This run uses the ASAP7 PDK with modified .lib files. The gates' delay, capacitance and power values were changed, so the results differ from those of the original ASAP7. The other PDK files (.lef, .gds, wire RC) are unchanged.

`src/rtl/cam_frame_buf_sched_if.sv`:
```
// Control/status bundle between the soft-core side (master) and the
// frame buffer scheduler (slave): event pulses in, buffer indices and
// statistics out.
interface cam_frame_buf_sched_if #(
    parameter int IDX_W = 3,
    parameter int CNT_W = 16
);
    logic             enable;
    logic             wr_frame_start;
    logic             wr_frame_done;
    logic             rd_claim;
    logic             rd_release;
    logic [IDX_W-1:0] wr_index;
    logic             wr_active;
    logic [IDX_W-1:0] rd_index;
    logic             rd_active;
    logic             rd_grant;
    logic             rd_miss;
    logic             frame_ready;
    logic [CNT_W-1:0] frame_cnt;
    logic [CNT_W-1:0] drop_cnt;

    modport master (
        output enable, wr_frame_start, wr_frame_done, rd_claim, rd_release,
        input  wr_index, wr_active, rd_index, rd_active, rd_grant, rd_miss,
        input  frame_ready, frame_cnt, drop_cnt
    );

    modport slave (
        input  enable, wr_frame_start, wr_frame_done, rd_claim, rd_release,
        output wr_index, wr_active, rd_index, rd_active, rd_grant, rd_miss,
        output frame_ready, frame_cnt, drop_cnt
    );
endinterface

```
`src/rtl/cam_frame_buf_sched.sv`:
```
// Camera frame buffer scheduler: hands DDR frame buffers to one writer
// and one reader so the writer never touches the reader's buffer and the
// reader always gets the newest complete frame. Each buffer carries its
// own FREE/WRITING/READY/READING state; same-cycle events are applied in
// the order done -> claim -> release -> start.
module cam_frame_buf_sched #(
    parameter int NUM_BUFS = 3,
    parameter int IDX_W    = 3,
    parameter int CNT_W    = 16
) (
    input  logic                  aclk,
    input  logic                  rst_n,
    cam_frame_buf_sched_if.slave  bus
);

    typedef enum logic [1:0] {
        BUF_FREE    = 2'd0,
        BUF_WRITING = 2'd1,
        BUF_READY   = 2'd2,
        BUF_READING = 2'd3
    } buf_state_e;

    buf_state_e       buf_q [NUM_BUFS];
    buf_state_e       buf_d [NUM_BUFS];

    logic [IDX_W-1:0] wr_index_q, wr_index_d;
    logic             wr_active_q, wr_active_d;
    logic [IDX_W-1:0] rd_index_q, rd_index_d;
    logic             rd_active_q, rd_active_d;
    logic             rd_grant_q, rd_grant_d;
    logic             rd_miss_q, rd_miss_d;
    logic             frame_ready_q, frame_ready_d;
    logic [CNT_W-1:0] frame_cnt_q, frame_cnt_d;
    logic [CNT_W-1:0] drop_cnt_q, drop_cnt_d;

    logic             frame_inc;
    logic [1:0]       drop_inc;
    logic             claim_found;
    logic [IDX_W-1:0] claim_idx;
    logic             free_found;
    logic [IDX_W-1:0] sel_idx;

    // Apply this cycle's events in priority order to produce the next buffer map and outputs
    always_comb begin
        buf_d         = buf_q;
        wr_index_d    = wr_index_q;
        wr_active_d   = wr_active_q;
        rd_index_d    = rd_index_q;
        rd_active_d   = rd_active_q;
        rd_grant_d    = 1'b0;
        rd_miss_d     = 1'b0;
        frame_ready_d = 1'b0;
        frame_inc     = 1'b0;
        drop_inc      = 2'd0;
        claim_found   = 1'b0;
        claim_idx     = '0;
        free_found    = 1'b0;
        sel_idx       = '0;

        if (!bus.enable) begin
            for (int i = 0; i < NUM_BUFS; i++) begin
                buf_d[i] = BUF_FREE;
            end
            wr_index_d  = '0;
            wr_active_d = 1'b0;
            rd_index_d  = '0;
            rd_active_d = 1'b0;
        end else begin
            if (bus.wr_frame_done && wr_active_d) begin
                for (int i = 0; i < NUM_BUFS; i++) begin
                    if (buf_d[i] == BUF_READY) begin
                        buf_d[i] = BUF_FREE;
                        drop_inc = drop_inc + 2'd1;
                    end
                end
                for (int i = 0; i < NUM_BUFS; i++) begin
                    if (IDX_W'(i) == wr_index_d) begin
                        buf_d[i] = BUF_READY;
                    end
                end
                frame_inc   = 1'b1;
                wr_active_d = 1'b0;
            end

            if (bus.rd_claim && !rd_active_d) begin
                for (int i = 0; i < NUM_BUFS; i++) begin
                    if (buf_d[i] == BUF_READY) begin
                        claim_found = 1'b1;
                        claim_idx   = IDX_W'(i);
                    end
                end
                if (claim_found) begin
                    for (int i = 0; i < NUM_BUFS; i++) begin
                        if (IDX_W'(i) == claim_idx) begin
                            buf_d[i] = BUF_READING;
                        end
                    end
                    rd_index_d  = claim_idx;
                    rd_active_d = 1'b1;
                    rd_grant_d  = 1'b1;
                end else begin
                    rd_miss_d = 1'b1;
                end
            end

            if (bus.rd_release && rd_active_d) begin
                for (int i = 0; i < NUM_BUFS; i++) begin
                    if (IDX_W'(i) == rd_index_d) begin
                        buf_d[i] = BUF_FREE;
                    end
                end
                rd_active_d = 1'b0;
            end

            if (bus.wr_frame_start) begin
                // A start without a done abandons the half-written frame
                if (wr_active_d) begin
                    for (int i = 0; i < NUM_BUFS; i++) begin
                        if (IDX_W'(i) == wr_index_d) begin
                            buf_d[i] = BUF_FREE;
                        end
                    end
                    drop_inc = drop_inc + 2'd1;
                end
                for (int i = NUM_BUFS - 1; i >= 0; i--) begin
                    if (buf_d[i] == BUF_FREE) begin
                        free_found = 1'b1;
                        sel_idx    = IDX_W'(i);
                    end
                end
                // No FREE buffer left: overwrite the unread READY frame
                if (!free_found) begin
                    for (int i = 0; i < NUM_BUFS; i++) begin
                        if (buf_d[i] == BUF_READY) begin
                            sel_idx = IDX_W'(i);
                        end
                    end
                    drop_inc = drop_inc + 2'd1;
                end
                for (int i = 0; i < NUM_BUFS; i++) begin
                    if (IDX_W'(i) == sel_idx) begin
                        buf_d[i] = BUF_WRITING;
                    end
                end
                wr_index_d  = sel_idx;
                wr_active_d = 1'b1;
            end
        end

        for (int i = 0; i < NUM_BUFS; i++) begin
            if (buf_d[i] == BUF_READY) begin
                frame_ready_d = 1'b1;
            end
        end

        frame_cnt_d = frame_cnt_q + CNT_W'(frame_inc);
        drop_cnt_d  = drop_cnt_q + CNT_W'(drop_inc);
    end

    // Register buffer map, indices, pulses and statistics
    always_ff @(posedge aclk or negedge rst_n) begin
        if (!rst_n) begin
            for (int i = 0; i < NUM_BUFS; i++) begin
                buf_q[i] <= BUF_FREE;
            end
            wr_index_q    <= '0;
            wr_active_q   <= 1'b0;
            rd_index_q    <= '0;
            rd_active_q   <= 1'b0;
            rd_grant_q    <= 1'b0;
            rd_miss_q     <= 1'b0;
            frame_ready_q <= 1'b0;
            frame_cnt_q   <= '0;
            drop_cnt_q    <= '0;
        end else begin
            buf_q         <= buf_d;
            wr_index_q    <= wr_index_d;
            wr_active_q   <= wr_active_d;
            rd_index_q    <= rd_index_d;
            rd_active_q   <= rd_active_d;
            rd_grant_q    <= rd_grant_d;
            rd_miss_q     <= rd_miss_d;
            frame_ready_q <= frame_ready_d;
            frame_cnt_q   <= frame_cnt_d;
            drop_cnt_q    <= drop_cnt_d;
        end
    end

    assign bus.wr_index    = wr_index_q;
    assign bus.wr_active   = wr_active_q;
    assign bus.rd_index    = rd_index_q;
    assign bus.rd_active   = rd_active_q;
    assign bus.rd_grant    = rd_grant_q;
    assign bus.rd_miss     = rd_miss_q;
    assign bus.frame_ready = frame_ready_q;
    assign bus.frame_cnt   = frame_cnt_q;
    assign bus.drop_cnt    = drop_cnt_q;

endmodule

```
`src/flat_wrapper.sv`:
```
// flat-port wrapper written by rule: the top's interface ports become plain ports
module cam_frame_buf_sched_flat 
#(
    parameter int NUM_BUFS = 3,
    parameter int IDX_W    = 3,
    parameter int CNT_W    = 16
)
  (aclk, rst_n, bus_enable, bus_wr_frame_start, bus_wr_frame_done, bus_rd_claim, bus_rd_release, bus_wr_index, bus_wr_active, bus_rd_index, bus_rd_active, bus_rd_grant, bus_rd_miss, bus_frame_ready, bus_frame_cnt, bus_drop_cnt);
  cam_frame_buf_sched_if #(.IDX_W(IDX_W), .CNT_W(CNT_W)) bus_i ();
  input  logic aclk;
  input  logic rst_n;
  input wire logic [$bits(bus_i.enable)-1:0] bus_enable;
  input wire logic [$bits(bus_i.wr_frame_start)-1:0] bus_wr_frame_start;
  input wire logic [$bits(bus_i.wr_frame_done)-1:0] bus_wr_frame_done;
  input wire logic [$bits(bus_i.rd_claim)-1:0] bus_rd_claim;
  input wire logic [$bits(bus_i.rd_release)-1:0] bus_rd_release;
  output wire logic [$bits(bus_i.wr_index)-1:0] bus_wr_index;
  output wire logic [$bits(bus_i.wr_active)-1:0] bus_wr_active;
  output wire logic [$bits(bus_i.rd_index)-1:0] bus_rd_index;
  output wire logic [$bits(bus_i.rd_active)-1:0] bus_rd_active;
  output wire logic [$bits(bus_i.rd_grant)-1:0] bus_rd_grant;
  output wire logic [$bits(bus_i.rd_miss)-1:0] bus_rd_miss;
  output wire logic [$bits(bus_i.frame_ready)-1:0] bus_frame_ready;
  output wire logic [$bits(bus_i.frame_cnt)-1:0] bus_frame_cnt;
  output wire logic [$bits(bus_i.drop_cnt)-1:0] bus_drop_cnt;
  assign bus_i.enable = bus_enable;
  assign bus_i.wr_frame_start = bus_wr_frame_start;
  assign bus_i.wr_frame_done = bus_wr_frame_done;
  assign bus_i.rd_claim = bus_rd_claim;
  assign bus_i.rd_release = bus_rd_release;
  assign bus_wr_index = bus_i.wr_index;
  assign bus_wr_active = bus_i.wr_active;
  assign bus_rd_index = bus_i.rd_index;
  assign bus_rd_active = bus_i.rd_active;
  assign bus_rd_grant = bus_i.rd_grant;
  assign bus_rd_miss = bus_i.rd_miss;
  assign bus_frame_ready = bus_i.frame_ready;
  assign bus_frame_cnt = bus_i.frame_cnt;
  assign bus_drop_cnt = bus_i.drop_cnt;
  cam_frame_buf_sched #(.NUM_BUFS(NUM_BUFS), .IDX_W(IDX_W), .CNT_W(CNT_W)) u_core (.aclk(aclk), .rst_n(rst_n), .bus(bus_i));
endmodule
```
`config.mk`:
```
export PLATFORM = asap7
export DESIGN_NAME = cam_frame_buf_sched_flat
export DESIGN_NICKNAME = d
export VERILOG_FILES = /design/src/rtl/cam_frame_buf_sched_if.sv /design/src/rtl/cam_frame_buf_sched.sv /design/src/flat_wrapper.sv
export SDC_FILE = /design/constraint.sdc
export NUM_CORES = 1
export LEC_CHECK = 0
export BC_NLDM_LIB_FILES = /design/modified/asap7sc7p5t_AO_RVT_FF_nldm_211120.lib /design/modified/asap7sc7p5t_INVBUF_RVT_FF_nldm_220122.lib /design/modified/asap7sc7p5t_OA_RVT_FF_nldm_211120.lib /design/modified/asap7sc7p5t_SIMPLE_RVT_FF_nldm_211120.lib /design/modified/asap7sc7p5t_SEQ_RVT_FF_nldm_220123.lib
export BUFFER_PORTS_ARGS = -buffer_cell BUFx2_ASAP7_75t_R
export CORE_ASPECT_RATIO = 1.75
export CORE_MARGIN = 2.5
export CORE_UTILIZATION = 52
export CORNER = BC
export CTS_CLUSTER_SIZE = 28
export DETAILED_ROUTE_END_ITERATION = 16
export PLACE_DENSITY_LB_ADDON = 0.08
export SLEW_MARGIN = 20
export SYNTH_ARGS = -nofsm -noshare
export SYNTH_HDL_FRONTEND = slang
export SYNTH_SLANG_ARGS = --single-unit
```
`constraint.sdc`:
```
# times in ps, capacitances in fF
create_clock -name aclk -period 600 [get_ports aclk]
set_clock_uncertainty 5 [all_clocks]
set_input_delay 30 -clock aclk [delete_from_list [all_inputs] [get_ports aclk]]
set_output_delay 30 -clock aclk [all_outputs]
set_load 2 [all_outputs]
```
`asap7_excerpts/config.mk`:
```
# Excerpt of asap7/config.mk
# The design's config.mk overrides what is set with ?=.
export DONT_USE_CELLS          = *x1p*_ASAP7* *xp*_ASAP7*
export DONT_USE_CELLS          += SDF* ICG*
export PLACE_DENSITY ?= 0.60
export MIN_ROUTING_LAYER       ?= M2
export MIN_CLK_ROUTING_LAYER   ?= M4
export MAX_ROUTING_LAYER       ?= M7
```
`asap7_excerpts/tech.lef`:
```
# Excerpt of asap7/lef/asap7_tech_1x_201209.lef
LAYER M1
  TYPE ROUTING ;
  DIRECTION VERTICAL ;
  PITCH 0.036 ;
  WIDTH 0.018 ;
END M1
LAYER M2
  TYPE ROUTING ;
  DIRECTION HORIZONTAL ;
  WIDTH 0.018 ;
  PITCH 0.045 0.036 ;
END M2
LAYER M3
  TYPE ROUTING ;
  DIRECTION VERTICAL ;
  PITCH 0.036 ;
  WIDTH 0.018 ;
END M3
LAYER M4
  TYPE ROUTING ;
  DIRECTION HORIZONTAL ;
  PITCH 0.048 ;
  WIDTH 0.024 ;
END M4
LAYER M5
  TYPE ROUTING ;
  DIRECTION VERTICAL ;
  PITCH 0.048 ;
  WIDTH 0.024 ;
END M5
LAYER M6
  TYPE ROUTING ;
  DIRECTION HORIZONTAL ;
  PITCH 0.064 ;
  WIDTH 0.032 ;
END M6
LAYER M7
  TYPE ROUTING ;
  DIRECTION VERTICAL ;
  PITCH 0.064 ;
  WIDTH 0.032 ;
  TYPE ROUTING ;
  DIRECTION VERTICAL ;
END M7
# Excerpt of asap7/lef/asap7sc7p5t_28_R_1x_220121a.lef
SITE asap7sc7p5t
  CLASS CORE ;
  SIZE 0.054 BY 0.270 ;
END asap7sc7p5t
```
`asap7_excerpts/setRC.tcl`:
```
# Excerpt of asap7/setRC.tcl
# kohm/um and fF/um, for estimates until the routed wires are extracted.
set_layer_rc -layer M2 -resistance 4.62311E-02 -capacitance 1.84542E-01
set_layer_rc -layer M3 -resistance 3.63251E-02 -capacitance 1.53955E-01
set_layer_rc -layer M4 -resistance 2.03083E-02 -capacitance 1.89434E-01
set_layer_rc -layer M5 -resistance 1.93005E-02 -capacitance 1.71593E-01
set_layer_rc -layer M6 -resistance 1.18619E-02 -capacitance 1.76146E-01
set_layer_rc -layer M7 -resistance 1.25311E-02 -capacitance 1.47030E-01
set_wire_rc -signal -resistance 3.23151E-02 -capacitance 1.73323E-01
set_wire_rc -clock -resistance 5.13971E-02 -capacitance 1.44549E-01
```
`asap7_excerpts/modified/cells.lib`:
```
/* modified .lib: these are not the original PDK's values */
/* Excerpt of the modified library that the flow read. It holds, for a selection of cell families,
   the type with the most instances after synthesis (run 1). Some cells of the worst setup path
   after layout (run 1) are included. Delay tables are given for some arcs of that path, cut to the
   rows and columns near its slews and loads. Of an arc's conditions, only those that set its delay
   on the path are kept. Further tables are examples, with their first few index points only. All
   files have the units and conditions of the first. Other cells, attributes and tables are omitted.
   */
/* /design/modified/asap7sc7p5t_AO_RVT_FF_nldm_211120.lib (modified) */
library (asap7sc7p5t_AO_RVT_FF_nldm_211120) {
  delay_model : table_lookup;
  capacitive_load_unit (1,ff);
  leakage_power_unit : "1pW";
  time_unit : "1ps";
  voltage_unit : "1V";
  nom_voltage : 0.77;
  lu_table_template (delay_template_7x7_x1) {
    variable_1 : input_net_transition;
    variable_2 : total_output_net_capacitance;
  }
  cell (AO21x1_ASAP7_75t_R) {
    area : 0.08748;
    leakage_power () {
      value : 131.224;
    }
    pin (Y) {
      direction : output;
      function : "(A1 * A2) + (B)";
      timing () {
        related_pin : "A2";
        timing_sense : positive_unate;
        timing_type : combinational;
        cell_fall (delay_template_7x7_x1) {
          index_1 ("20, 40");
          index_2 ("1.44, 2.88, 5.76, 11.52");
          values ( \
            "16.1405, 19.2518, 24.9179, 35.9146", \
            "19.2092, 22.3519, 28.1419, 39.1961" \
          );
        }
      }
    }
    pin (A1) {
      direction : input;
      capacitance : 0.527007;
      rise_capacitance : 0.527007;
      fall_capacitance : 0.519857;
    }
    pin (A2) {
      direction : input;
      capacitance : 0.539047;
      rise_capacitance : 0.539047;
      fall_capacitance : 0.538901;
    }
    pin (B) {
      direction : input;
      capacitance : 0.539294;
      rise_capacitance : 0.532795;
      fall_capacitance : 0.539294;
    }
  }
}
/* /design/modified/asap7sc7p5t_INVBUF_RVT_FF_nldm_220122.lib (modified) */
library (asap7sc7p5t_INVBUF_RVT_FF_nldm_211120) {
  lu_table_template (delay_template_7x7_x1) {
    variable_1 : input_net_transition;
    variable_2 : total_output_net_capacitance;
  }
  power_lut_template (power_template_7x7_x1) {
    variable_1 : input_transition_time;
    variable_2 : total_output_net_capacitance;
  }
  cell (BUFx2_ASAP7_75t_R) {
    area : 0.0729;
    leakage_power () {
      value : 115.682;
    }
    pin (Y) {
      direction : output;
      function : "A";
      timing () {
        related_pin : "A";
        timing_sense : positive_unate;
        timing_type : combinational;
        cell_rise (delay_template_7x7_x1) {
          index_1 ("5, 10, 20");
          index_2 ("1.44, 2.88, 5.76");
          values ( \
            "12.3197, 14.54, 18.477", \
            "13.8, 16.0146, 19.9541", \
            "16.4234, 18.6242, 22.5537" \
          );
        }
      }
    }
    pin (A) {
      direction : input;
      capacitance : 0.421241;
      rise_capacitance : 0.421241;
      fall_capacitance : 0.420995;
    }
  }
  cell (INVx1_ASAP7_75t_R) {
    area : 0.04374;
    leakage_power () {
      value : 48.272;
    }
    pin (Y) {
      direction : output;
      function : "!A";
      timing () {
        related_pin : "A";
        timing_sense : negative_unate;
        timing_type : combinational;
        cell_fall (delay_template_7x7_x1) {
          index_1 ("10, 20, 40, 80");
          index_2 ("0.72, 1.44, 2.88, 5.76, 11.52");
          values ( \
            "4.66924, 6.27, 8.98206, 14.1999, 24.692", \
            "5.87871, 8.02656, 11.3435, 16.7869, 27.204", \
            "7.38731, 10.2832, 14.7685, 21.5274, 32.3165", \
            "9.16882, 13.0548, 18.9766, 28.1453, 41.8976" \
          );
        }
      }
      internal_power () {
        related_pin : "A";
        rise_power (power_template_7x7_x1) {
          index_1 ("5, 10");
          index_2 ("0.72, 1.44");
          values ( \
            "0.101474, 0.104509", \
            "0.0977022, 0.0995287" \
          );
        }
      }
    }
    pin (A) {
      direction : input;
      capacitance : 0.690553;
      rise_capacitance : 0.690515;
      fall_capacitance : 0.690553;
    }
  }
}
/* /design/modified/asap7sc7p5t_OA_RVT_FF_nldm_211120.lib (modified) */
library (asap7sc7p5t_OA_RVT_FF_nldm_211120) {
  lu_table_template (delay_template_7x7_x1) {
    variable_1 : input_net_transition;
    variable_2 : total_output_net_capacitance;
  }
  cell (OA211x2_ASAP7_75t_R) {
    area : 0.11664;
    leakage_power () {
      value : 132.943;
    }
    pin (Y) {
      direction : output;
      function : "(A1 * B * C) + (A2 * B * C)";
      timing () {
        related_pin : "B";
        timing_sense : positive_unate;
        timing_type : combinational;
        when : "(A1 * A2 * C)";
        cell_fall (delay_template_7x7_x1) {
          index_1 ("5, 10, 20, 40");
          index_2 ("5.76, 11.52");
          values ( \
            "33.0229, 40.6906", \
            "34.6137, 42.2793", \
            "37.7473, 45.4664", \
            "44.6696, 52.339" \
          );
        }
      }
    }
    pin (A1) {
      direction : input;
      capacitance : 0.492461;
      rise_capacitance : 0.488341;
      fall_capacitance : 0.492461;
    }
    pin (A2) {
      direction : input;
      capacitance : 0.519081;
      rise_capacitance : 0.518761;
      fall_capacitance : 0.519081;
    }
    pin (B) {
      direction : input;
      capacitance : 0.397685;
      rise_capacitance : 0.397685;
      fall_capacitance : 0.391565;
    }
    pin (C) {
      direction : input;
      capacitance : 0.407008;
      rise_capacitance : 0.407008;
      fall_capacitance : 0.399619;
    }
  }
}
/* /design/modified/asap7sc7p5t_SIMPLE_RVT_FF_nldm_211120.lib (modified) */
library (asap7sc7p5t_SIMPLE_RVT_FF_nldm_250407) {
  lu_table_template (delay_template_7x7) {
    variable_1 : input_net_transition;
    variable_2 : total_output_net_capacitance;
  }
  power_lut_template (power_template_7x7) {
    variable_1 : input_transition_time;
    variable_2 : total_output_net_capacitance;
  }
  cell (AND2x2_ASAP7_75t_R) {
    area : 0.08748;
    cell_leakage_power : 107.84;
    leakage_power () {
      value : 107.84;
    }
    pin (Y) {
      direction : output;
      function : "(A * B)";
      timing () {
        related_pin : "A";
        timing_sense : positive_unate;
        timing_type : combinational;
        cell_rise (delay_template_7x7) {
          index_1 ("5, 10");
          index_2 ("1.44, 2.88");
          values ( \
            "21.1101, 24.7248", \
            "22.5192, 26.1304" \
          );
        }
      }
    }
    pin (A) {
      direction : input;
      capacitance : 0.412835;
      rise_capacitance : 0.412835;
      fall_capacitance : 0.404592;
    }
    pin (B) {
      direction : input;
      capacitance : 0.421218;
      rise_capacitance : 0.420581;
      fall_capacitance : 0.421218;
    }
  }
  cell (FAx1_ASAP7_75t_R) {
    area : 0.20412;
    cell_leakage_power : 129.433;
    leakage_power () {
      value : 129.433;
    }
    pin (CON) {
      direction : output;
      function : "(!A * !B) + (!A * !CI) + (!B * !CI)";
      timing () {
        related_pin : "B";
        timing_sense : negative_unate;
        timing_type : combinational;
        when : "(!A * CI)";
        cell_rise (delay_template_7x7) {
          index_1 ("5, 10");
          index_2 ("1.44, 2.88, 5.76");
          values ( \
            "23.3346, 32.6085, 50.865", \
            "25.0571, 34.4016, 52.7418" \
          );
        }
      }
    }
    pin (SN) {
      direction : output;
      function : "(A * B * !CI) + (A * !B * CI) + (!A * B * CI) + (!A * !B * !CI)";
    }
    pin (A) {
      direction : input;
      capacitance : 1.55289;
      rise_capacitance : 1.55289;
      fall_capacitance : 1.55146;
    }
    pin (B) {
      direction : input;
      capacitance : 1.7039;
      rise_capacitance : 1.70142;
      fall_capacitance : 1.7039;
    }
    pin (CI) {
      direction : input;
      capacitance : 1.25498;
      rise_capacitance : 1.25327;
      fall_capacitance : 1.25498;
    }
  }
  cell (NAND2x1_ASAP7_75t_R) {
    area : 0.08748;
    cell_leakage_power : 73.0228;
    leakage_power () {
      value : 73.0228;
    }
    pin (Y) {
      direction : output;
      function : "(!A) + (!B)";
      timing () {
        related_pin : "A";
        timing_sense : negative_unate;
        timing_type : combinational;
        cell_rise (delay_template_7x7) {
          index_1 ("5, 10");
          index_2 ("0.72, 1.44");
          values ( \
            "6.2815, 7.90333", \
            "7.60912, 9.24064" \
          );
        }
      }
    }
    pin (A) {
      direction : input;
      capacitance : 0.960292;
      rise_capacitance : 0.960292;
      fall_capacitance : 0.930326;
    }
    pin (B) {
      direction : input;
      capacitance : 0.961689;
      rise_capacitance : 0.960257;
      fall_capacitance : 0.961689;
    }
  }
  cell (NOR2x1_ASAP7_75t_R) {
    area : 0.08748;
    cell_leakage_power : 46.3316;
    leakage_power () {
      value : 46.3316;
    }
    pin (Y) {
      direction : output;
      function : "(!A * !B)";
      timing () {
        related_pin : "A";
        timing_sense : negative_unate;
        timing_type : combinational;
        cell_rise (delay_template_7x7) {
          index_1 ("5, 10");
          index_2 ("0.72, 1.44, 2.88");
          values ( \
            "5.90341, 7.54702, 10.7617", \
            "6.96379, 8.65986, 11.8906" \
          );
        }
      }
    }
    pin (A) {
      direction : input;
      capacitance : 0.827974;
      rise_capacitance : 0.80009;
      fall_capacitance : 0.827974;
    }
    pin (B) {
      direction : input;
      capacitance : 0.839184;
      rise_capacitance : 0.839184;
      fall_capacitance : 0.837695;
    }
  }
  cell (OR3x1_ASAP7_75t_R) {
    area : 0.08748;
    cell_leakage_power : 74.2628;
    leakage_power () {
      value : 74.2628;
    }
    pin (Y) {
      direction : output;
      function : "(A) + (B) + (C)";
    }
    pin (A) {
      direction : input;
      capacitance : 0.47066;
      rise_capacitance : 0.47066;
      fall_capacitance : 0.469776;
    }
    pin (B) {
      direction : input;
      capacitance : 0.441495;
      rise_capacitance : 0.433051;
      fall_capacitance : 0.441495;
    }
    pin (C) {
      direction : input;
      capacitance : 0.465313;
      rise_capacitance : 0.455877;
      fall_capacitance : 0.465313;
    }
  }
  cell (OR5x1_ASAP7_75t_R) {
    area : 0.11664;
    pin (Y) {
      direction : output;
      function : "(A) + (B) + (C) + (D) + (E)";
      timing () {
        related_pin : "E";
        timing_sense : positive_unate;
        timing_type : combinational;
        cell_fall (delay_template_7x7) {
          index_1 ("5, 10, 20, 40");
          index_2 ("1.44, 2.88");
          values ( \
            "50.6378, 58.1591", \
            "51.8462, 59.3835", \
            "53.9733, 61.5", \
            "57.4663, 65.0008" \
          );
        }
      }
    }
    pin (A) {
      direction : input;
      capacitance : 0.408485;
      rise_capacitance : 0.408485;
      fall_capacitance : 0.407114;
    }
    pin (B) {
      direction : input;
      capacitance : 0.376184;
      rise_capacitance : 0.36798;
      fall_capacitance : 0.376184;
    }
    pin (C) {
      direction : input;
      capacitance : 0.374741;
      rise_capacitance : 0.366139;
      fall_capacitance : 0.374741;
    }
    pin (D) {
      direction : input;
      capacitance : 0.375034;
      rise_capacitance : 0.365764;
      fall_capacitance : 0.375034;
    }
    pin (E) {
      direction : input;
      capacitance : 0.404387;
      rise_capacitance : 0.394527;
      fall_capacitance : 0.404387;
    }
  }
  cell (TIEHIx1_ASAP7_75t_R) {
    area : 0.04374;
    cell_leakage_power : 1.21943;
    leakage_power () {
      value : 1.21943;
    }
    pin (H) {
      direction : output;
      function : "1";
    }
  }
  cell (XNOR2x2_ASAP7_75t_R) {
    area : 0.16038;
    cell_leakage_power : 134.298;
    leakage_power () {
      value : 134.298;
    }
    pin (Y) {
      direction : output;
      function : "(A * B) + (!A * !B)";
      timing () {
        related_pin : "B";
        timing_sense : non_unate;
        timing_type : combinational;
        cell_rise (delay_template_7x7) {
          index_1 ("10, 20, 40");
          index_2 ("1.44, 2.88, 5.76");
          values ( \
            "28.7074, 31.6986, 37.0669", \
            "32.1846, 35.174, 40.5464", \
            "36.9389, 39.9313, 45.3065" \
          );
        }
      }
      internal_power () {
        related_pin : "B";
        rise_power (power_template_7x7) {
          index_1 ("5, 10, 20");
          index_2 ("1.44, 2.88, 5.76");
          values ( \
            "1.10188, 1.11927, 1.13403", \
            "1.09136, 1.10771, 1.12337", \
            "1.08498, 1.10165, 1.11746" \
          );
        }
      }
    }
    pin (A) {
      direction : input;
      capacitance : 1.02813;
      rise_capacitance : 1.02204;
      fall_capacitance : 1.02813;
    }
    pin (B) {
      direction : input;
      capacitance : 0.963623;
      rise_capacitance : 0.963623;
      fall_capacitance : 0.872306;
    }
  }
}
/* /design/modified/asap7sc7p5t_SEQ_RVT_FF_nldm_220123.lib (modified) */
library (asap7sc7p5t_SEQ_RVT_FF_nldm_220123) {
  lu_table_template (delay_template_7x7) {
    variable_1 : input_net_transition;
    variable_2 : total_output_net_capacitance;
  }
  power_lut_template (passive_power_template_7x1) {
    variable_1 : input_transition_time;
  }
  cell (DFFASRHQNx1_ASAP7_75t_R) {
    area : 0.37908;
    leakage_power () {
      value : 205.925;
    }
    pin (QN) {
      direction : output;
      function : "IQN";
      timing () {
        related_pin : "CLK";
        timing_sense : non_unate;
        timing_type : rising_edge;
        cell_rise (delay_template_7x7) {
          index_1 ("5, 10, 20");
          index_2 ("0.72, 1.44, 2.88");
          values ( \
            "30.294, 33.1902, 37.9704", \
            "31.5364, 34.4408, 39.2234", \
            "33.7568, 36.6615, 41.4437" \
          );
        }
      }
    }
    pin (CLK) {
      direction : input;
      capacitance : 0.412585;
      rise_capacitance : 0.412585;
      fall_capacitance : 0.412426;
      internal_power () {
        when : "(!D * !RESETN * !SETN * !QN)";
        rise_power (passive_power_template_7x1) {
          index_1 ("5, 10");
          values ( \
            "0.20739, 0.204389" \
          );
        }
      }
    }
    pin (D) {
      direction : input;
      capacitance : 0.511212;
      rise_capacitance : 0.511212;
      fall_capacitance : 0.508819;
    }
    pin (RESETN) {
      direction : input;
      capacitance : 0.658385;
      rise_capacitance : 0.658385;
      fall_capacitance : 0.656248;
    }
    pin (SETN) {
      direction : input;
      capacitance : 0.954857;
      rise_capacitance : 0.95293;
      fall_capacitance : 0.954857;
    }
    ff (IQN,IQNN) {
      clear : "!SETN";
      clocked_on : "CLK";
      next_state : "!D";
      preset : "!RESETN";
    }
  }
}
```
Results with the modified .lib:
# --- After elaboration in Yosys (flattened, before gate mapping) ---
# Index checks and enable logic that the tools add are counted.
# Widths: inputs -> output; s select.
classes:
  n_addsub: 6
  reduce_logical: 11
  shift: 0
  mul: 0
  n_eq_ne: 21
  bitwise_logic: 0
  div: 0
  mux: 92
  order_cmp: 0
ops:
  columns: ["cell", "count"]
  rows:
  - ["$mux 2", 39]
  - ["$mux 6", 10]
  - ["$mux 3", 11]
  - ["$mux 1", 32]
  - ["$eq 2x2->1 const B", 12]
  - ["$add 16x1->16", 1]
  - ["$add 16x2->16", 1]
  - ["$eq 1x3->1 const A", 4]
  - ["$eq 2x3->1 const A", 4]
  - ["$logic_not 3->1", 4]
  - ["$add 2x1->2 const B", 4]
  - ["$logic_not 2->1", 3]
  - ["$logic_and 1x1->1", 3]
  - ["$ne 2x1->1 const B", 1]
  - ["$logic_not 1->1", 1]
totals:
  ram_bits: 0
  memories: 0
  output_inout_bits: 43
  latchBits: 0
  romBits: 0
  word_cells: 142
  ff_bits: 49

# --- Longest topological paths before layout ---
# Gate-level depths: netlist (run 1).
depth:
  ltp_word: 39
  mapped_depth: 19

# --- Least setup slack after synthesis (run 1) ---
# No wires, ideal clock.
synth_timing:
  kind: "register to register"
  from: "reg u_core.wr_index_q[1] (netlist: u_core.bus.wr_index[1])"
  to: "reg u_core.drop_cnt_q[15] (netlist: u_core.bus.drop_cnt[15])"
  arrival_ps: 572.6
  setup_ps: 12.1
  path_stages_with_launch: 19
  path_slack_ps: 10.2
  required_ps: 582.9
  cell_sequence: "DFFASRHQNx1 -> BUFx2 -> INVx1 -> OR4x1 -> OA33x2 -> OA211x2 -> BUFx2 -> AO21x1 -> OR5x1 -> OA21x2 -> FAx1 -> INVx1 -> OR4x1 -> OR2x2 -> OR5x1 -> OR3x1 -> OR3x1 -> OR2x2 -> XNOR2x2"
synth_between:
  elab_chain_len: 30
synth_lines:
  columns: ["element", "line_no", "rtl"]
  rows:
  - ["start, declared", "cam_frame_buf_sched.sv:26", "logic [IDX_W-1:0] wr_index_q, wr_index_d;"]
  - ["start signal, assigned", "cam_frame_buf_sched.sv:177", "wr_index_q <= wr_index_d;"]
  - ["$logic_not 3->1", "cam_frame_buf_sched.sv:77, cam_frame_buf_sched.sv:119", null]
  - ["$mux 2", "cam_frame_buf_sched.sv:77", "if (IDX_W'(i) == wr_index_d) begin"]
  - ["$mux 6", "cam_frame_buf_sched.sv:69", "if (bus.wr_frame_done && wr_active_d) begin"]
  - ["$mux 6", "cam_frame_buf_sched.sv:60", "if (!bus.enable) begin"]
  - ["$eq 2x2->1", "cam_frame_buf_sched.sv:87", "if (buf_d[i] == BUF_READY) begin"]
  - ["$mux 1 (3 in a row)", "cam_frame_buf_sched.sv:87", null]
  - ["$mux 1", "cam_frame_buf_sched.sv:85", "if (bus.rd_claim && !rd_active_d) begin"]
  - ["$mux 1", "cam_frame_buf_sched.sv:60", null]
  - ["(+13 left out)", null, null]
  - ["$mux 1 (*)", "cam_frame_buf_sched.sv:126", "if (buf_d[i] == BUF_FREE) begin"]
  - ["$mux 1 (*)", "cam_frame_buf_sched.sv:115", "if (bus.wr_frame_start) begin"]
  - ["$mux 1 (*)", "cam_frame_buf_sched.sv:60", null]
  - ["$mux 2 (*)", "cam_frame_buf_sched.sv:132", "if (!free_found) begin"]
  - ["$mux 2 (*)", "cam_frame_buf_sched.sv:115", null]
  - ["$mux 2 (*)", "cam_frame_buf_sched.sv:60", null]
  - ["$add 16x2->16 (*)", "cam_frame_buf_sched.sv:157", "drop_cnt_d = drop_cnt_q + CNT_W'(drop_inc);"]
  - ["named net u_core.drop_cnt_d[15]", "cam_frame_buf_sched.sv:34", "logic [CNT_W-1:0] drop_cnt_q, drop_cnt_d;"]
  - ["end signal, assigned", "cam_frame_buf_sched.sv:185", "drop_cnt_q <= drop_cnt_d;"]
  - ["end, declared", "cam_frame_buf_sched.sv:34", null]
# The timed path passes the listed nets; every way through them passes the cells marked *. The select of a mux whose other input is x is not followed.
# A chain may end at the register's enable or synchronous reset.

# --- Worst setup path after layout (run 1) ---
# Ends and elaborated chain as after synthesis.

# --- Cells and area after synthesis (run 1), for the excerpt's cell types ---
synth_cell_usage:
  columns: ["lib_cell", "count", "total_area_um2"]
  rows:
  - ["INVx1", 58, 2.537]
  - ["DFFASRHQNx1", 48, 18.196]
  - ["XNOR2x2", 22, 3.528]
  - ["NAND2x1", 18, 1.575]
  - ["AND2x2", 17, 1.487]
  - ["AO21x1", 16, 1.400]
  - ["OR3x1", 12, 1.050]
  - ["BUFx2", 12, 0.875]
  - ["OA211x2", 11, 1.283]
  - ["NOR2x1", 8, 0.700]
  - ["OR5x1", 4, 0.467]
  - ["FAx1", 1, 0.204]
  - ["TIEHIx1", 1, 0.044]
  - ["types not in the excerpt (22)", 84, 10.191]
  - ["all cells", 312, 43.536]

# --- Slew, load and delay along the final worst setup path (run 1) ---
# With extracted wires. A load is pins plus wire; the timer also models wire resistance, so a delay can differ from the table's value at that load.
layout_path_start:
  kind: "register to register"
  launch_clock_arrival_ps: 39.1
layout_arcs:
  columns: ["lib_cell", "pins", "edges", "wire_delay_in_ps", "in_slew_ps", "fanout", "load_fF", "cell_delay_ps"]
  rows:
  - ["DFFASRHQNx1", "CLK->QN", "rise->rise", 0.0, 17.4, 2, 1.28, 35.4]
  - ["INVx1", "A->Y", "rise->fall", 0.1, 14.1, 6, 3.67, 11.2]
  - ["OR4x1", "D->Y", "fall->fall", 0.3, 17.1, 3, 2.58, 49.4]
  - ["OA33x2", "A3->Y", "fall->fall", 0.2, 29.0, 3, 2.24, 36.5]
  - ["OA211x2", "B->Y", "fall->fall", 0.2, 14.5, 10, 7.82, 38.2]
  - ["AO21x1", "A2->Y", "fall->fall", 1.1, 28.4, 5, 3.99, 22.6]
  - ["OR5x1", "B->Y", "fall->fall", 0.2, 19.6, 1, 0.81, 45.2]
  - ["OA21x2", "B->Y", "fall->fall", 0.1, 17.0, 1, 1.75, 16.7]
  - ["FAx1", "B->CON", "fall->rise", 0.1, 9.6, 3, 2.40, 31.1]
  - ["INVx1", "A->Y", "rise->fall", 0.2, 52.8, 2, 1.20, 10.1]
  - ["OR4x1", "A->Y", "fall->fall", 0.1, 13.0, 2, 1.49, 38.8]
  - ["OR2x2", "B->Y", "fall->fall", 0.1, 20.5, 4, 3.08, 34.4]
  - ["OR5x1", "E->Y", "fall->fall", 0.2, 18.1, 3, 2.50, 59.0]
  - ["OR3x1", "A->Y", "fall->fall", 0.2, 31.0, 3, 1.75, 40.9]
  - ["OR3x1", "C->Y", "fall->fall", 0.1, 20.9, 3, 1.97, 38.7]
  - ["OR2x2", "B->Y", "fall->fall", 0.1, 22.2, 1, 0.97, 29.8]
  - ["XNOR2x2", "B->Y", "fall->rise", 0.1, 10.2, 1, 0.65, 27.1]
layout_capture:
  arrival_ps: 607.8
  required_ps: 623.0
  path_slack_ps: 15.2

Results with the modified .lib:
==> flow_summary_export.csv, run 1 <==
group,metric,value,unit
power_and_ir_drop,p_switching,0.000112,W
hold_path,min_from,"bus_wr_frame_start",
power_and_ir_drop,peakVddDrop,0.00150,V
job,drv_cap,0,
power_and_ir_drop,p_leak,31.0,nW
floorplanning,fp.dieW,11.9,µm
synth,ys_types,35,
sta,fin_crit_sh,97.5,%
clocking,numCtsBuffers,5,
synth,synthCells,312,
setup_path,critPathKind,"register to register",
route,routed_wl,962,µm
placement,gp_congestion,0.562,
hold_path,whs_endpoint,"u_core.buf_q[1]$_DFF_PN0_",
global_route,grt_pass1_wl,1490,µm
clocking,cts_buffer_depth,2,
floorplanning,start_util,53.4,%
synth,async_flop_share,100,%
route,ant_nets,0,
route,avgRoutedWirePerCell,1.94,µm
synth,synth_flop_cell,"DFFASRHQNx1",
setup_path,end_kind,"register",
global_route,grt_max_degree,49,
layout,nets,416,
sta,tightest_slew,148,ps
floorplanning,io_pins,50,
layout,final_cell_mix,"INVx1 (58), BUFx2 (48), DFFASRHQNx1 (48), TIEHIx1 (48), XNOR2x2 (22)",
power_and_ir_drop,power_density,5380,mW/mm²
sta,setup_tns,0,ps
synth,yosysTopAreaCellShare,41.8,%
setup_path,cp.required,623,ps
clocking,clkSinkCount,48,
setup_path,worst_ep_arrival_time,608,ps
layout,final_cells,497,
synth,ys_warn_count,1,
synth,avgSynthCellArea,0.140,µm²
hold_path,hold_depth,2,
route,drtIter0Drc,119,
floorplanning,row_count,44,
layout,area_growth,19.6,%
hold_path,hold_class,"primary input to register",
sta,rsz0062_at_grt,"false",
power_and_ir_drop,p_seq_share,34.6,%
sta,drv_slew,0,
sta,slew_headroom,53.8,%
floorplanning,die_area,204,µm²
synth,synth_area_leaders,"DFFASRHQNx1 (42%), XNOR2x2 (8.1%), INVx1 (5.8%), NAND2x1 (3.6%), AND2x2 (3.4%)",
setup_path,rr_startpoint,"u_core.bus.wr_index[1]$_DFFE_PN0P_",
status,status,"finished, final reports clean",
clocking,cts_tree,"done",
global_route,first_global_vias,2940,
power_and_ir_drop,swShare,39.9,%
placement,hpwl,786,µm
placement,port_buffers,48,
setup_path,cp-start-kind,"register",
route,first_pass_iters,4,
clocking,cts.htree.levels,2,
layout,layout_commonest_cell,"INVx1",
power_and_ir_drop,clkPwrFrac,22.1,%
sta,min_period,585,ps
clocking,cts_resized,0,
clocking,cts.clk_slew.worst_paths,18,ps
power_and_ir_drop,p_int,0.000168,W
layout,drive_gt1_share,34.5,%
setup_path,r2r_slack,15,ps
floorplanning,core_area,81.5,µm²
placement,dp_slack,16.9,ps
sta,hold_viol,0,
clocking,ctsHoldBuffers,0,
clocking,insertion_delay,40,ps
floorplanning,die_y,17.1,µm
placement,placed_cells,488,
setup_path,worst_r2r_endpoint,"u_core.bus.drop_cnt[15]$_DFF_PN0_",
sta,finalSetupViolCount,0,
route,routed_via_density,6.32,
route,dr_total_vias,3141,
power_and_ir_drop,combPwrFrac,43.3,%
setup_path,cp_max_fo,10,
synth,yosysTopAreaCell,"DFFASRHQNx1",
layout,antenna_cells,0,
clocking,cts_setup_buffers,0,
sta,final.setup.worst_slack,15.2,ps
clocking,ctsRootBufferMaster,"BUFx4",
synth,syn_area,43.5,µm²
sta,fmax,1710,MHz
setup_path,rr_worst_depth,16,
global_route,grt_usage,5.72,%
global_route,grt_overflow,0,
route,drc_errors,0,
synth,ys_seq_area_share,41.8,%
synth,ys_ff_latch,48,
[cell type report]
class	count	area (µm²)
Clock buffer	6	0.627
Inverter	58	2.54
Timing Repair Buffer	54	4.02
Sequential cell	48	18.2
Multi-Input combinational cell	192	21.8
Tie cell	49	2.14
Clock inverter	2	0.117
Fill cell	492	29.4
Tap cell	88	2.57
[critical path, cell delays in order, from the launching register on]
cell	delay [ps]
DFFASRHQNx1	35
INVx1	11
OR4x1	49
OA33x2	36
OA211x2	38
AO21x1	23
OR5x1	45
OA21x2	17
FAx1	31
INVx1	10
OR4x1	39
OR2x2	34
OR5x1	59
OR3x1	41
OR3x1	39
OR2x2	30
XNOR2x2	27
[synth_stat cells, types with 6 or more instances]
library cell,number
INVx1,58
DFFASRHQNx1,48
XNOR2x2,22
NAND2x1,18
AND2x2,17
AO21x1,16
AND3x1,12
BUFx2,12
OR3x1,12
OA211x2,11
OAI21x1,10
OA21x2,9
NOR2x1,8
OR2x2,7
OR4x1,7
AOI21x1,6
[stage by stage]
step           cell area [µm²]  total power, W  utilization (%)  hold slack (ps)
2_1_floorplan             45.6        0.000181                -             11.1
6_report                  52.1        0.000280             63.9             2.74
4_1_cts                   52.0        0.000283             63.8             1.36
3_3_place_gp              51.2        0.000220             62.9             35.3
3_5_place_dp              51.2        0.000221             62.9             35.4
5_1_grt                   52.1        0.000294             63.9            0.332
[sequential cells by signal (all words and copies together) (netlist names)]
| signal | flops |
|---|---|
| u_core.bus.drop_cnt | 16 |
| u_core.bus.frame_cnt | 16 |
| u_core.buf_q | 6 |
| u_core.bus.rd_index | 3 |
| u_core.bus.wr_index | 2 |
| u_core.bus.frame_ready | 1 |
| u_core.bus.rd_active | 1 |
| u_core.bus.rd_grant | 1 |
| u_core.bus.rd_miss | 1 |
| u_core.bus.wr_active | 1 |
[logic make-up after synthesis]
family | count (synthesis) | synth area share (%)
and+or+nand+nor | 88 | 18.4
AOI/OAI and AO/OA | 80 | 22.9
buffers and inverters | 70 | 7.84
DFF | 48 | 41.8
xor gates and xnor gates | 22 | 8.10
adders and majority gates | 2 | 0.770
other | 2 | 0.201
[metal layers]
layer | track usage [%] | wire (µm) | vias to the layer above
M1 | - | - | 1198
M2 | 9.92 | 304 | 1736
M3 | 13.4 | 543 | 163
M4 | 1.97 | 72 | 44
M5 | 1.97 | 41 | 0
M6 | 0 | 0 | 0
M7 | 0 | 0 | -
[worst max-delay path by stage]
stage / depth (start not counted) / startpoint / endpoint / slack, ps
3_3_place_gp: 16 / u_core.bus.wr_index[1]$_DFFE_PN0P_ / u_core.bus.drop_cnt[15]$_DFF_PN0_ / 22
2_1_floorplan: 18 / u_core.bus.wr_index[1]$_DFFE_PN0P_ / u_core.bus.drop_cnt[15]$_DFF_PN0_ / 10
3_5_place_dp: 16 / u_core.bus.wr_index[1]$_DFFE_PN0P_ / u_core.bus.drop_cnt[15]$_DFF_PN0_ / 17
4_1_cts: 16 / u_core.bus.wr_index[1]$_DFFE_PN0P_ / u_core.bus.drop_cnt[15]$_DFF_PN0_ / 13
6_report: 16 / u_core.bus.wr_index[1]$_DFFE_PN0P_ / u_core.bus.drop_cnt[15]$_DFF_PN0_ / 15
5_1_grt: 16 / u_core.bus.wr_index[1]$_DFFE_PN0P_ / u_core.bus.drop_cnt[15]$_DFF_PN0_ / 0.6
[power by group through the flow]
stage | logic, W | registers, W | clock network, W
5_1_grt | 0.000127 | 0.0000987 | 0.0000675
3_3_place_gp | 0.000122 | 0.0000982 | 0
3_5_place_dp | 0.000122 | 0.0000984 | 0
4_1_cts | 0.000123 | 0.0000970 | 0.0000637
2_1_floorplan | 0.0000866 | 0.0000942 | 0
6_report | 0.000121 | 0.0000970 | 0.0000618
Note: power is estimated with default switching activity, not from simulation.
==> run 2, diff against run 1 <==
--- a/config.mk
+++ b/config.mk
@@ -7,12 +7,13 @@
 export LEC_CHECK = 0
 export BC_NLDM_LIB_FILES = /design/modified/asap7sc7p5t_AO_RVT_FF_nldm_211120.lib /design/modified/asap7sc7p5t_INVBUF_RVT_FF_nldm_220122.lib /design/modified/asap7sc7p5t_OA_RVT_FF_nldm_211120.lib /design/modified/asap7sc7p5t_SIMPLE_RVT_FF_nldm_211120.lib /design/modified/asap7sc7p5t_SEQ_RVT_FF_nldm_220123.lib
 export BUFFER_PORTS_ARGS = -buffer_cell BUFx2_ASAP7_75t_R
-export CORE_ASPECT_RATIO = 1.75
+export CORE_ASPECT_RATIO = 1.4
 export CORE_MARGIN = 2.5
 export CORE_UTILIZATION = 52
 export CORNER = BC
 export CTS_CLUSTER_SIZE = 28
 export DETAILED_ROUTE_END_ITERATION = 16
+export GPL_ROUTABILITY_DRIVEN = 0
 export PLACE_DENSITY_LB_ADDON = 0.08
 export SLEW_MARGIN = 20
 export SYNTH_ARGS = -nofsm -noshare
Results with the modified .lib:
==> run 2 against run 1 <==
  * Flip-flop and latch count unchanged
  * Final area fell by 0.73%
  * Highest routed layer unchanged
  * Fmax is 0.26% higher
  * Via count shrank 0.80%
==> flow_summary_export.csv, run 2 (synthesis results as in run 1) <==
group,metric,value,unit
power_and_ir_drop,p_seq_share,35.8,%
clocking,cts.htree.levels,2,
power_and_ir_drop,peakVddDrop,0.00142,V
power_and_ir_drop,swShare,41.2,%
sta,tightest_slew,134,ps
setup_path,cp-start-kind,"register",
setup_path,critPathKind,"register to register",
placement,placed_area,51.1,µm²
global_route,first_global_vias,2967,
route,drc_errors,0,
clocking,cts_resized,0,
floorplanning,io_pins,50,
power_and_ir_drop,p_int,0.000158,W
clocking,ctsRootBufferMaster,"BUFx2",
setup_path,cp_top_family,"simple AND/OR/NAND/NOR gates",
floorplanning,die_area,202,µm²
layout,nets,417,
setup_path,end_kind,"register",
route,drtIter0Drc,88,
clocking,insertion_delay,37,ps
layout,layout_commonest_cell,"INVx1",
clocking,cts_tree,"done",
job,drv_cap,0,
setup_path,cpMaxStageDelayCell,"OR5x1",
power_and_ir_drop,p_switching,0.000111,W
global_route,grt_overflow,0,
layout,num-fill-cells,461,
setup_path,worst_ep_arrival_time,605,ps
status,status,"finished, final reports clean",
layout,area_growth,18.7,%
route,ant_nets,0,
global_route,grt_pass1_wl,1450,µm
clocking,numCtsBuffers,5,
global_route,grt_usage,5.47,%
layout,antenna_cells,0,
sta,setup_tns,0,ps
route,routed_via_density,6.40,
sta,fin_crit_sh,97.2,%
sta,slew_headroom,58.2,%
placement,dp_slack,22.6,ps
sta,hold_viol,0,
route,first_pass_iters,4,
sta,final.setup.worst_slack,16.7,ps
route,routed_wl,911,µm
sta,rsz0062_at_grt,"false",
setup_path,cp_max_fo,10,
layout,drive_gt1_share,34.5,%
power_and_ir_drop,combPwrFrac,45.0,%
sta,min_period,583,ps
floorplanning,row_count,39,
clocking,cts.clk_slew.worst_paths,25,ps
hold_path,hold_class,"primary input to register",
power_and_ir_drop,power_density,5200,mW/mm²
power_and_ir_drop,p_leak,30.7,nW
clocking,cts_buffer_depth,2,
floorplanning,die_y,15.8,µm
floorplanning,start_util,53.9,%
setup_path,path_buf_inv,2,
layout,finish.instance_area,51.7,µm²
power_and_ir_drop,clkPwrFrac,19.2,%
clocking,ctsHoldBuffers,0,
route,avgRoutedWirePerCell,1.87,µm
sta,finalSetupViolCount,0,
sta,drv_slew,0,
setup_path,critPathMaxStageDelay,59,ps
setup_path,cp.required,622,ps
global_route,grt_max_degree,49,
setup_path,crit_chain,"INVx1 > OR4x1 > OA33x2 > OA211x2 > AO21x1 > OR5x1 > OA21x2 > FAx1 > INVx1 > OR4x1 > OR2x2 > OR5x1 > OR3x1 > OR3x1 > OR2x2 > XNOR2x2",
placement,hpwl,743,µm
layout,final_cell_mix,"INVx1 (58), BUFx2 (53), DFFASRHQNx1 (48), TIEHIx1 (48), XNOR2x2 (22)",
sta,fmax,1710,MHz
route,dr_total_vias,3116,
floorplanning,core_area,80.7,µm²
clocking,clkSinkCount,48,
placement,port_buffers,48,
floorplanning,fp.dieW,12.7,µm
clocking,cts_setup_buffers,0,
## run 2: power groups by stage
stage	registers, W	clock network [W]	logic, W
3_3_place_gp	0.0000977	0	0.000122
4_1_cts	0.0000963	0.0000524	0.000123
6_report	0.0000963	0.0000516	0.000121
3_5_place_dp	0.0000982	0	0.000122
2_1_floorplan	0.0000942	0	0.0000866
5_1_grt	0.0000981	0.0000558	0.000128
## run 2: per-stage QoR
step | cells | power (W) | util [%] | hold slack (ps)
floorplan | 359 | 0.000181 | - | 11.1
global placement | 480 | 0.000220 | 63.3 | 35.1
detailed placement | 480 | 0.000221 | 63.3 | 34.5
CTS | 487 | 0.000272 | 64.0 | 2.94
global route | 487 | 0.000282 | 64.0 | 1.73
finish | 487 | 0.000269 | 64.0 | 4.37
## run 2: area by class of cell
| cell class | instances | area, µm² | area share [%] |
|---|---|---|---|
| Clock buffer | 6 | 0.481 | 0.931 |
| Clock inverter | 1 | 0.0875 | 0.169 |
| Inverter | 58 | 2.54 | 4.91 |
| Multi-Input combinational cell | 192 | 21.8 | 42.3 |
| Sequential cell | 48 | 18.2 | 35.2 |
| Tap cell | 78 | 2.27 | 4.40 |
| Tie cell | 49 | 2.14 | 4.15 |
| Timing Repair Buffer | 55 | 4.11 | 7.96 |
## run 2: worst paths after layout
| kind | from | end | slack [ps] | depth (start not counted) |
|---|---|---|---|---|
| setup / recovery | u_core.bus.wr_index[1]$_DFFE_PN0P_ | u_core.bus.drop_cnt[15]$_DFF_PN0_ | 17 | 16 |
| hold / removal | bus_wr_frame_start | u_core.buf_q[1]$_DFF_PN0_ | 4 | 2 |
| setup reg to reg | u_core.bus.wr_index[1]$_DFFE_PN0P_ | u_core.bus.drop_cnt[15]$_DFF_PN0_ | 17 | 16 |
| hold reg to reg | u_core.bus.rd_index[0]$_DFF_PN0_ | u_core.bus.rd_index[0]$_DFF_PN0_ | 35 | 2 |
| max in group asynchronous | rst_n | u_core.bus.drop_cnt[8]$_DFF_PN0_ | 550 | 1 |
| min in group asynchronous | rst_n | u_core.bus.frame_cnt[7]$_DFF_PN0_ | 8 | 1 |
## run 2: worst reg2reg max path, delay by kind of cell, from the launching register on
| family | cells | stage delay (ps) |
|---|---|---|
| adders and majority gates | 1 | 25 |
| DFF | 1 | 37 |
| AOI/OAI and AO/OA | 4 | 117 |
| xor gates and xnor gates | 1 | 27 |
| buffers and inverters | 2 | 21 |
| and+or+nand+nor | 8 | 342 |
## run 2: metal layers
layer	routed length, µm	global-route usage, %	share of wire [%]	vias to the layer above
M1	-	-	-	1199
M2	314	10.5	34	1722
M3	491	12.6	54	160
M4	69	1.53	7.6	35
M5	35	1.73	3.8	0
M6	0	0	0	0
M7	0	0	0	-
==> run 3, diff against run 2 <==
--- a/config.mk
+++ b/config.mk
@@ -7,15 +7,17 @@
 export LEC_CHECK = 0
 export BC_NLDM_LIB_FILES = /design/modified/asap7sc7p5t_AO_RVT_FF_nldm_211120.lib /design/modified/asap7sc7p5t_INVBUF_RVT_FF_nldm_220122.lib /design/modified/asap7sc7p5t_OA_RVT_FF_nldm_211120.lib /design/modified/asap7sc7p5t_SIMPLE_RVT_FF_nldm_211120.lib /design/modified/asap7sc7p5t_SEQ_RVT_FF_nldm_220123.lib
 export BUFFER_PORTS_ARGS = -buffer_cell BUFx2_ASAP7_75t_R
+export CELL_PAD_IN_SITES_DETAIL_PLACEMENT = 1
+export CELL_PAD_IN_SITES_GLOBAL_PLACEMENT = 2
 export CORE_ASPECT_RATIO = 1.4
 export CORE_MARGIN = 2.5
-export CORE_UTILIZATION = 52
+export CORE_UTILIZATION = 35
 export CORNER = BC
 export CTS_CLUSTER_SIZE = 28
 export DETAILED_ROUTE_END_ITERATION = 16
 export GPL_ROUTABILITY_DRIVEN = 0
 export PLACE_DENSITY_LB_ADDON = 0.08
-export SLEW_MARGIN = 20
+export SLEW_MARGIN = 10
 export SYNTH_ARGS = -nofsm -noshare
 export SYNTH_HDL_FRONTEND = slang
 export SYNTH_SLANG_ARGS = --single-unit
Results with the modified .lib:
==> run 3 against run 2 <==
  * Fmax increased by 1.5%
  * Flip-flop and latch count unchanged
  * Via count increased by 2.1%
  * Combinational power about the same
  * Core utilization decreased by 20 points
  * Wire length increased by 18%
  * Global-route usage decreased by 0.51 points
  * Largest power group unchanged
==> flow_summary_export.csv, run 3 (synthesis results as in run 1) <==
group,metric,value,unit
floorplanning,fp.dieW,14.4,µm
route,drtIter0Drc,33,
route,wl_m2,375,µm
global_route,first_global_vias,3112,
clocking,numCtsBuffers,5,
power_and_ir_drop,power_density,5390,mW/mm²
layout,area_growth,21.4,%
layout,antenna_cells,0,
power_and_ir_drop,p_leak,31.8,nW
route,ant_nets,0,
layout,num-fill-cells,800,
clocking,cts_tree,"done",
clocking,cts_setup_buffers,0,
setup_path,cp.required,624,ps
route,routed_wl,1070,µm
job,drv_cap,0,
global_route,grt_max_degree,49,
sta,fmax,1740,MHz
clocking,cts_buffer_depth,2,
route,avgRoutedWirePerCell,2.10,µm
sta,min_period,575,ps
power_and_ir_drop,p_int,0.000171,W
route,dr_total_vias,3181,
power_and_ir_drop,clkPwrFrac,23.0,%
placement,dp_slack,14.1,ps
sta,final.setup.worst_slack,25.2,ps
layout,ff_latch_area,18.2,µm²
layout,final_cell_mix,"INVx1 (58), BUFx2 (49), DFFASRHQNx1 (48), TIEHIx1 (48), XNOR2x2 (22)",
setup_path,cp-start-kind,"register",
clocking,clkSinkCount,48,
layout,layout_commonest_cell,"INVx1",
sta,hold_viol,0,
setup_path,worst_ep_arrival_time,599,ps
layout,drive_gt1_share,35.4,%
route,routed_via_density,6.23,
route,wl_m3,584,µm
route,first_pass_iters,5,
clocking,cts_resized,0,
floorplanning,die_y,18.2,µm
floorplanning,row_count,48,
power_and_ir_drop,p_switching,0.000113,W
clocking,ctsHoldBuffers,0,
clocking,cts.htree.levels,2,
hold_path,hold_class,"primary input to register",
clocking,insertion_delay,40,ps
sta,setup_tns,0,ps
sta,finalSetupViolCount,0,
route,drc_errors,0,
global_route,grt_usage,4.96,%
floorplanning,start_util,36.0,%
global_route,grt_pass1_wl,1670,µm
clocking,cts.clk_slew.worst_paths,17,ps
setup_path,end_kind,"register",
setup_path,critPathKind,"register to register",
sta,drv_slew,0,
power_and_ir_drop,combPwrFrac,42.9,%
sta,slew_headroom,58.8,%
clocking,ctsRootBufferMaster,"BUFx4",
global_route,grt_overflow,0,
layout,fin_util,43.6,%
sta,fin_crit_sh,95.8,%
sta,tightest_slew,132,ps
floorplanning,io_pins,50,
power_and_ir_drop,total_power,0.000285,W
sta,rsz0062_at_grt,"false",
power_and_ir_drop,p_seq_share,34.1,%
status,status,"finished, final reports clean",
setup_path,cp_max_fo,6,
placement,port_buffers,48,
placement,hpwl,876,µm
floorplanning,core_area,121,µm²
layout,multi_input_area,21.8,µm²
sta,worst_hold_slack,2.85,ps
power_and_ir_drop,swShare,39.8,%
layout,nets,422,
power_and_ir_drop,peakVddDrop,0.00128,V
floorplanning,die_area,262,µm²
route,dr_wl_m4,65,µm
-- run 3: changes by cell type in the layout (fill, tap and decap cells not counted), sizes merged --
cell and delta:
BUF +6
-- run 3: power by group through the flow --
stage / clock [W] / sequential, W / combinational (W)
floorplan: 0 / 0.0000942 / 0.0000866
finish: 0.0000656 / 0.0000972 / 0.000122
global placement: 0 / 0.0000987 / 0.000124
global route: 0.0000703 / 0.0000992 / 0.000130
detailed placement: 0 / 0.0000993 / 0.000124
CTS: 0.0000676 / 0.0000976 / 0.000124
-- run 3: area by class of cell --
class	instances	share of cell area (%)
Timing Repair Buffer	60	8.61
Multi-Input combinational cell	192	41.3
Clock buffer	7	1.32
Tap cell	96	5.30
Sequential cell	48	34.4
Inverter	58	4.80
Tie cell	49	4.06
Clock inverter	1	0.138
-- run 3: metrics by stage --
step / std cells / cell area, µm²
floorplan: 359 / 45.6
global placement: 500 / 51.8
detailed placement: 500 / 51.8
CTS: 508 / 52.6
global route: 511 / 52.8
finish: 511 / 52.8
-- run 3: final timing paths --
| check | startpoint | endpoint | slack (ps) | cells past startpoint |
|---|---|---|---|---|
| min reg2reg | u_core.bus.rd_index[0]$_DFF_PN0_ | u_core.bus.rd_index[0]$_DFF_PN0_ | 36 | 2 |
| min | bus_wr_frame_start | u_core.buf_q[1]$_DFF_PN0_ | 3 | 2 |
| max reg2reg | u_core.bus.wr_index[1]$_DFFE_PN0P_ | u_core.bus.drop_cnt[15]$_DFF_PN0_ | 25 | 17 |
| max in group asynchronous | rst_n | u_core.buf_q[4]$_DFF_PN0_ | 553 | 1 |
| min in group asynchronous | rst_n | u_core.bus.frame_cnt[8]$_DFF_PN0_ | 11 | 1 |
| max | u_core.bus.wr_index[1]$_DFFE_PN0P_ | u_core.bus.drop_cnt[15]$_DFF_PN0_ | 25 | 17 |
-- run 3: critical path, cell delays in order, from the launching register on --
cell and delay, ps:
DFFASRHQNx1 36, INVx1 12, OR4x1 50, OA33x2 37, OA211x2 34, AOI21x1 19, AND4x1 35, OR4x1 24
NAND2x1 9, FAx1 29, INVx1 10, OR4x1 39, OR2x2 34, OR5x1 51, OR3x1 43, OR3x1 39
OR2x2 30, XNOR2x2 27
-- run 3: routing by layer --
metal | vias up | part of all wire [%] | global-route usage [%]
M6 | 0 | 0 | 0
M3 | 133 | 54 | 11.6
M5 | 0 | 4.5 | 1.74
M7 | - | 0 | 0
M4 | 34 | 6.1 | 1.24
M2 | 1804 | 35 | 9.19
M1 | 1210 | - | -
